File: src/rtl/add_round_key_stage.sv
// -----------------------------------------------------------------------------
// add_round_key_stage
//
// AES AddRoundKey pipeline stage. Each accepted 128-bit state is XORed with the
// round key selected by a locally tracked round counter, and the result is
// registered. All NR+1 round keys live in a local key store that is written
// through a simple indexed write port. A 2-entry (output register + one skid
// slot) buffer keeps full throughput under backpressure.
//
// Ports
//   clk        clock, rising edge
//   rst        synchronous, active-high reset
//   key_we     round-key write strobe
//   key_waddr  round-key index (writes with index > NR are ignored)
//   key_wdata  round-key value, bit 127 = byte 0
//   in_valid   in_data / in_first valid
//   in_ready   stage can accept this cycle
//   in_data    state from MixColumns (or plaintext for round 0)
//   in_first   beat is round 0 of a new block
//   out_valid  out_* valid
//   out_ready  consumer accepts this cycle
//   out_data   in_data ^ key[round]
//   out_round  round index used for this beat
//   out_last   out_round == NR
//
// Skid occupancy (skid_valid):
//   state | meaning
//   ------+--------------------------------------------------------------
//   empty | output register absorbs the next beat, in_ready follows !rst
//   full  | one beat parked behind a stalled output, in_ready low
// -----------------------------------------------------------------------------

module add_round_key_stage #(
    parameter int NR = 10
) (
    input  logic         clk,
    input  logic         rst,

    input  logic         key_we,
    input  logic [3:0]   key_waddr,
    input  logic [127:0] key_wdata,

    input  logic         in_valid,
    output logic         in_ready,
    input  logic [127:0] in_data,
    input  logic         in_first,

    output logic         out_valid,
    input  logic         out_ready,
    output logic [127:0] out_data,
    output logic [3:0]   out_round,
    output logic         out_last
);

    localparam logic [3:0] LAST_RND = 4'(NR);

    logic [127:0] key_mem [0:NR];

    logic [3:0]   rnd;
    logic [3:0]   r_sel;
    logic [3:0]   rnd_nxt;

    logic         acc;
    logic         out_load;

    logic [127:0] beat_data;
    logic         beat_last;

    logic         skid_valid;
    logic [127:0] skid_data;
    logic [3:0]   skid_round;
    logic         skid_last;

    // -------------------------------------------------------------------------
    // Handshake and beat formation
    // -------------------------------------------------------------------------

    // The skid slot is the only place a second beat can wait, so refusing input
    // while it is occupied guarantees nothing is ever overwritten.
    assign in_ready = !skid_valid && !rst;
    assign acc      = in_valid && in_ready;

    // in_first forces round 0 regardless of where the counter is, so a block
    // that was abandoned mid-way simply restarts.
    assign r_sel     = in_first ? 4'd0 : rnd;
    assign rnd_nxt   = (r_sel == LAST_RND) ? 4'd0 : r_sel + 4'd1;
    assign beat_last = (r_sel == LAST_RND);

    // Key store read is combinational from the registered array, so a key
    // write on the accept edge is only seen by later beats.
    assign beat_data = in_data ^ key_mem[r_sel];

    // Output register may take a new value when empty or being drained.
    assign out_load = !out_valid || out_ready;

    // -------------------------------------------------------------------------
    // Key store
    // -------------------------------------------------------------------------
    always_ff @(posedge clk) begin
        if (rst) begin
            for (int i = 0; i <= NR; i++) begin
                key_mem[i] <= '0;
            end
        end else if (key_we && (key_waddr <= LAST_RND)) begin
            key_mem[key_waddr] <= key_wdata;
        end
    end

    // -------------------------------------------------------------------------
    // Round counter
    // -------------------------------------------------------------------------
    always_ff @(posedge clk) begin
        if (rst) begin
            rnd <= 4'd0;
        end else if (acc) begin
            rnd <= rnd_nxt;
        end
    end

    // -------------------------------------------------------------------------
    // Output register and skid slot
    // -------------------------------------------------------------------------
    always_ff @(posedge clk) begin
        if (rst) begin
            out_valid  <= 1'b0;
            out_data   <= '0;
            out_round  <= 4'd0;
            out_last   <= 1'b0;
            skid_valid <= 1'b0;
            skid_data  <= '0;
            skid_round <= 4'd0;
            skid_last  <= 1'b0;
        end else if (out_load) begin
            if (skid_valid) begin
                // Oldest beat first. in_ready was low this cycle, so there is
                // no accepted beat competing for the slot.
                out_valid  <= 1'b1;
                out_data   <= skid_data;
                out_round  <= skid_round;
                out_last   <= skid_last;
                skid_valid <= 1'b0;
            end else if (acc) begin
                out_valid  <= 1'b1;
                out_data   <= beat_data;
                out_round  <= r_sel;
                out_last   <= beat_last;
            end else begin
                // Data fields are left as they were; only valid drops.
                out_valid  <= 1'b0;
            end
        end else if (acc) begin
            // Output stalled: park the new beat. Only reachable with the slot
            // empty because acc implies in_ready.
            skid_valid <= 1'b1;
            skid_data  <= beat_data;
            skid_round <= r_sel;
            skid_last  <= beat_last;
        end
    end

endmodule

File: config.mk
export PLATFORM = ihp-sg13g2
export DESIGN_NAME = add_round_key_stage
export DESIGN_NICKNAME = d
export VERILOG_FILES = /design/src/rtl/add_round_key_stage.sv
export SDC_FILE = /design/constraint.sdc
export NUM_CORES = 2
export LEC_CHECK = 0
export BUFFER_PORTS_ARGS = -buffer_cell sg13g2_buf_4
export CORE_ASPECT_RATIO = 1.4
export CORE_MARGIN = 25
export CORE_UTILIZATION = 45
export CTS_BUF_LIST = sg13g2_buf_8
export DETAILED_ROUTE_END_ITERATION = 12
export HOLD_SLACK_MARGIN = 0.06
export SYNTH_ARGS = -nofsm -noshare
export SYNTH_HDL_FRONTEND = slang
export SYNTH_SLANG_ARGS = --single-unit
File: constraint.sdc
create_clock -name clk -period 2.85 [get_ports clk]
set_input_delay 0.7125 -clock clk [delete_from_list [all_inputs] [get_ports clk]]
set_output_delay 0.7125 -clock clk [all_outputs]
set_load 0.03 [all_outputs]
### Word level (Yosys, flattened, before mapping)

Memories as Yosys holds them, arrays and structs flattened.
Cells that the tools add are included.

| storage, ports and cells | value |
|---|---|
| bits in registers | 272 |
| bits in writable memories | 1,408 |
| bits of input ports | 266 |
| output and inout port bits | 135 |
| logic and storage cells | 45 |
| memories kept | 1 |

Memories:

| name | words | width | rd ports | clocked after memory_dff | write ports | RTL line | source |
|---|---|---|---|---|---|---|---|
| key_mem | 11 | 128 | 1 | 0 | 11 | 57 | `logic [127:0] key_mem [0:NR];` |

| cells by class | value |
|---|---|
| add/subtract/negate cells | 1 |
| order comparisons | 1 |
| eq/ne operators | 1 |
| mux-type cells | 18 |
| bitwise operators | 2 |
| reductions and logical operators | 12 |

Operators by type and width:

| kind | count |
|---|---|
| 128-bit two-way mux | 3 |
| 128-bit OR reduction | 1 |
| 128-bit XOR | 1 |
| 4-bit two-way mux | 5 |
| 1-bit two-way mux | 10 |
| 4-bit by 1-bit adder with 4-bit output, second input constant | 1 |
| 4-bit == test, second input constant | 1 |
| 4-bit less-or-equal comparator, second input constant | 1 |
| 2-bit AND reduction | 2 |
| 1-bit logical AND | 3 |
| 1-bit logical NOT | 3 |
| 2-bit nonzero test | 1 |
| 2-bit OR reduction | 1 |
| 1-bit logical OR | 1 |
| 1-bit inverter | 1 |

### Logic depth before layout (Yosys ltp)

| logic depth | value |
|---|---|
| depth in word-level cells | 7 |
| depth in mapped cells | 11 |

### Worst setup path after synthesis

No wires, ideal clock.

| timing | value |
|---|---|
| path type | input -> register |
| from | input in_first |
| to | register out_data[10] |
| data arrival time | 1.696 ns |
| data required time | 2.712 ns |
| path slack | 1.016 ns |
| stages | 10 |
| buffers on the path | 4 |
| cells stage by stage | buf_8 > nand2b_2 > buf_8 > nor4_2 > buf_8 > buf_8 > a22oi_1 > o21ai_1 > xnor2_1 > a221oi_1 |

| between the ends | value |
|---|---|
| cells in the longest elaborated chain, start to end | 5 |

Ends and longest elaborated chain:

| what | RTL line | source |
|---|---|---|
| from (decl) | 46 | `input logic in_first,` |
| 4-bit two-way mux | 85 | `assign r_sel = in_first ? 4'd0 : rnd;` |
| memory 11 x 128 bit | - |  |
| 128-bit XOR | 91 | `assign beat_data = in_data ^ key_mem[r_sel];` |
| 128-bit two-way mux | 142 | `end else if (acc) begin` |
| 128-bit two-way mux | 134 | `if (skid_valid) begin` |
| to (signal assigned) | 138 | `out_data <= skid_data;` |
| to (signal assigned) | 144 | `out_data <= beat_data;` |
| to (decl) | 50 | `output logic [127:0] out_data,` |

No other way between the ends. The select of a mux whose other input is x is not followed.
A chain may end at the register's enable or synchronous reset.

### Final worst setup path

| timing | value |
|---|---|
| from | register rnd[1] |
| to | register out_data[14] |

| between the ends | value |
|---|---|
| cells in the longest elaborated chain, start to end | 5 |

Ends and longest elaborated chain:

| what | RTL line | source |
|---|---|---|
| from (decl) | 59 | `logic [3:0] rnd;` |
| from (signal assigned) | 116 | `rnd <= rnd_nxt;` |
| 4-bit two-way mux | 85 |  |
| memory 11 x 128 bit | - |  |
| 128-bit XOR | 91 |  |
| 128-bit two-way mux | 142 |  |
| 128-bit two-way mux | 134 |  |

No other way between the ends. The select of a mux whose other input is x is not followed.

==> metrics.md <==
| Metric | Value |
|---|---|
| Initial DRT Pass Iterations | `5` |
| Die H | `744.4 µm` |
| Violated checks | `max-fanout violations` |
| Worst reg2reg path depth | `10` |
| Reg clk slew, reported paths | `~30 ps` |
| Clk Latency, worst-skew pair | `540 ps` |
| Cell Area, Synth | `155000 µm²` |
| Setup slack, reg-to-reg | `between 400 and 500 ps` |
| Sw Ratio | `roughly 17%` |
| FF+latch area | `~82000 µm²` |
| Slew headroom | `a little over half` |
| Post-synth top area share | `a little over half` |
| P_leak | `about 11000 nW` |
| Setup_tns | `0 ps` |
| DRT Metal2 WL | `~200000 µm` |
| Fmax | `408.3 MHz` |
| Core area | `roughly 340000 µm²` |
| Top layer in use | `Metal5` |
| Hold_buf cts | `0` |
| Max-cap violations | `0` |
| Vias in the first global route | `between 70000 and 80000` |
| Max-fanout violation count | `1` |
| Crit end category | `register` |
| ANT nets after route | `0` |
| #FFs+latches synth | `around 1700` |
| 1st-iter DRT viols | `between 5000 and 6000` |
| P_int | `0.04033 W` |
| Crit-path leading delay family | `buffers and inverters` |
| Final Max Slew Viols | `0` |
| Tmin final | `2449 ps` |
| Metal3 Wirelength | `~160000 µm` |
| TritonCTS buffer count | `between 200 and 300` |
| Top cells by area, synth | `dfrbpq_1 (53%), o21ai_1 (11%), nand2_1 (7.1%)` |
| Worst EP required | `3220 ps` |
| Crit path largest cell delay | `around 350 ps` |
| Starting Density | `about 45%` |
| Final nets | `about 12000` |
| Hpwl dp | `~310000 µm` |
| Die area | `just over 400000 µm²` |
| Layout fillers | `about 19000` |
| Sequential Power Share | `between 60 and 70%` |
| Row cnt | `approximately 180` |
| Final hold vios | `0` |
| Hold path endpoint | `key_mem[9][30]` |
| Hold Crit Start | `key_mem[9][30]` |
| GRT Overall Usage | `about an eighth` |
| Slew @ Worst Pin | `roughly 1200 ps` |
| Routed WL | `384700 µm` |
| GRT overflow | `0` |
| Unrepaired setup endpoints after global routing | `false` |
| I/O pins | `401` |
| Area Overhead vs Synth | `15.96%` |
| Placer Congestion | `0.5425` |
| Fraction of layout cells with a size suffix above 1 | `under 10%` |
| # Taps | `0` |
| Most frequent CP cell | `buf_1` |
| Setup violations, final | `0` |
| Top_reg_cell synth | `dfrbpq_1` |
| Post-synth cell types | `34` |
| Clk buf depth | `4` |
| H-tree lvl count | `5` |
| Sequential fraction of the synthesis area | `between 50% and 60%` |
| Status | `finished, violations left` |
| CP Class | `register to register` |
| Ant. Diodes | `0` |
| Routed wire per std cell | `about 33 µm` |
| Vias per cell | `6.207` |
| Root buf cell | `buf_8` |
| Synth warn | `3` |
| First-pass GRT wire length | `563000 µm` |
| Startpoint type of the worst setup path | `register` |
| Die X | `546 µm` |
| Most common cell in the netlist | `o21ai_1` |
| Mean Syn Cell Area | `approximately 17 µm²` |
| Logic gate share of total power | `approximately 5.6%` |
| Max IR drop VDD | `~0.010 V` |
| Crit path from | `rnd[1]` |
| Number of gates resized after CTS | `0` |
| P_sw | `about 0.0081 W` |
| Cells after synthesis | `about 9200` |
| CP Cell Sequence | `buf_1 > nand2b_1 > nor2_2 > buf_8 > buf_1 > buf_1 > a21o_1 > o21ai_1 > xnor2_1 > a221oi_1` |
| Final worst path period share | `a little under nine tenths` |
| CP max FO | `8` |
| Hold path cells | `2` |
| Worst R2R Start | `rnd[1]` |
| Metal4 Wirelength | `around 19000 µm` |
| Area of the multi-input gates | `around 61000 µm²` |
| Initial antenna violation count | `8` |
| Post-Layout Cell Count | `roughly 12000` |
| Most frequent cells after synthesis | `o21ai_1 (1955), dfrbpq_1 (1680), nand2_1 (1509)` |
| Routed vias | `around 73000` |
| Largest net degree at the start of global routing | `17` |
| Clock Skew | `~21 ps` |
| CTS tree | `built` |
| Hold WC Path Type | `register to register` |
| Sink Count | `approximately 1700` |
| Critical path arrival | `about 2800 ps` |
| Clock share of power | `27.3%` |
| Critical path's slowest cell | `nand2b_1` |
| Pwr dens | `around 270 nW/µm²` |
| Placed Cells | `around 12000` |
| IO Port Bufs | `400` |
| Crit Reg-Reg Endpoint | `out_data[14]` |
| Post-CTS setup repair buffer count | `0` |
| Remaining DRCs | `0` |
| Crit path buffers/inverters | `4` |
| Post-synth top area cell | `dfrbpq_1` |
| Total chip power | `~0.048 W` |
==> how the worst max path moves through the flow <==
stage | endpoint | slack (ps) | cells past startpoint
final | out_data[14] | 400 | 10
after CTS | out_data[14] | 400 | 10
after floorplan | out_data[10] | 1020 | 10
after detailed placement | key_mem[9][99] | 4 | 9
after global routing | out_data[14] | 190 | 10
after global placement | key_mem[9][102] | 30 | 9
==> routing by layer <==
metal | vias up | GRT usage [%]
Metal5 | - | 0
Metal2 | 34108 | 29.70
Metal1 | 36682 | -
Metal3 | 2339 | 18.28
Metal4 | 29 | 0.4528
==> worst min-delay path: stages, from the launching register on <==
cell      delay (ps)
dfrbpq_1         180
nand2_1           40
o21ai_1           40
==> logic make-up (layout without fill, tap and decap cells) <==
family / after synthesis / count (layout) / share of synthesized area [%]
and+or+nand+nor: 2977 / 2977 / 15.62
AOI/OAI and AO/OA: 2782 / 2782 / 17.94
DFF: 1680 / 1680 / 53.10
buffers and inverters: 1224 / 2169 / 7.446
muxes: 373 / 373 / 4.702
xor gates and xnor gates: 126 / 126 / 1.180
other: 1 / 1680 / 0.004683
==> layout by cell type, fill, tap and decap left out, types with 17 or more instances in the layout <==
master | Yosys | layout
nand3_1 | 798 | 798
nand2b_1 | 236 | 236
inv_1 | 71 | 71
xnor2_1 | 111 | 111
nor3_1 | 18 | 18
dfrbpq_1 | 1680 | 1680
nor2_1 | 178 | 178
buf_1 | 480 | 1236
nand2_1 | 1509 | 1509
nor2b_1 | 52 | 52
tiehi | 1 | 1680
or3_1 | 17 | 17
a22oi_1 | 208 | 208
a21o_1 | 243 | 243
and2_1 | 111 | 111
a221oi_1 | 242 | 242
nand3b_1 | 28 | 28
mux2_1 | 347 | 347
a21oi_1 | 134 | 134
buf_4 | 130 | 427
buf_8 | 59 | 316
mux4_1 | 26 | 26
buf_2 | 484 | 119
o21ai_1 | 1955 | 1955
==> flip-flops by register name (all words and copies together) (netlist names) <==
signal and count:
key_mem 1408, out_data 128, out_last 1, out_round 4
out_valid 1, rnd 4, skid_data 128, skid_last 1
skid_round 4, skid_valid 1
==> through the flow <==
step	worst slack [ps]	utilization [%]	instance area (µm²)	hold WS, ps
6_report	400.6	52.45	179700	284.8
2_1_floorplan	1016	-	167200	260.5
3_5_place_dp	3.814	50.57	173300	276.0
3_3_place_gp	26.08	50.57	173300	270.4
4_1_cts	401.9	52.45	179700	220.5
5_1_grt	185.9	52.45	179700	176.5
==> power groups by stage <==
stage	Sequential (W)	Combinational, W	Clock (W)
finish	0.0325	0.00273	0.0132
global placement	0.0328	0.00265	0
global route	0.0325	0.00298	0.0141
detailed placement	0.0328	0.00267	0
floorplan	0.0329	0.00161	0
CTS	0.0325	0.00268	0.0133
==> cell type report <==
class,count,share of cell area [%]
Timing Repair Buffer,1825,9.605
Tie cell,1680,6.784
Inverter,71,0.2150
Clock buffer,273,3.583
Sequential cell,1680,45.79
Multi-Input combinational cell,6258,34.02
No activity file was read; power rests on OpenSTA's default activity.
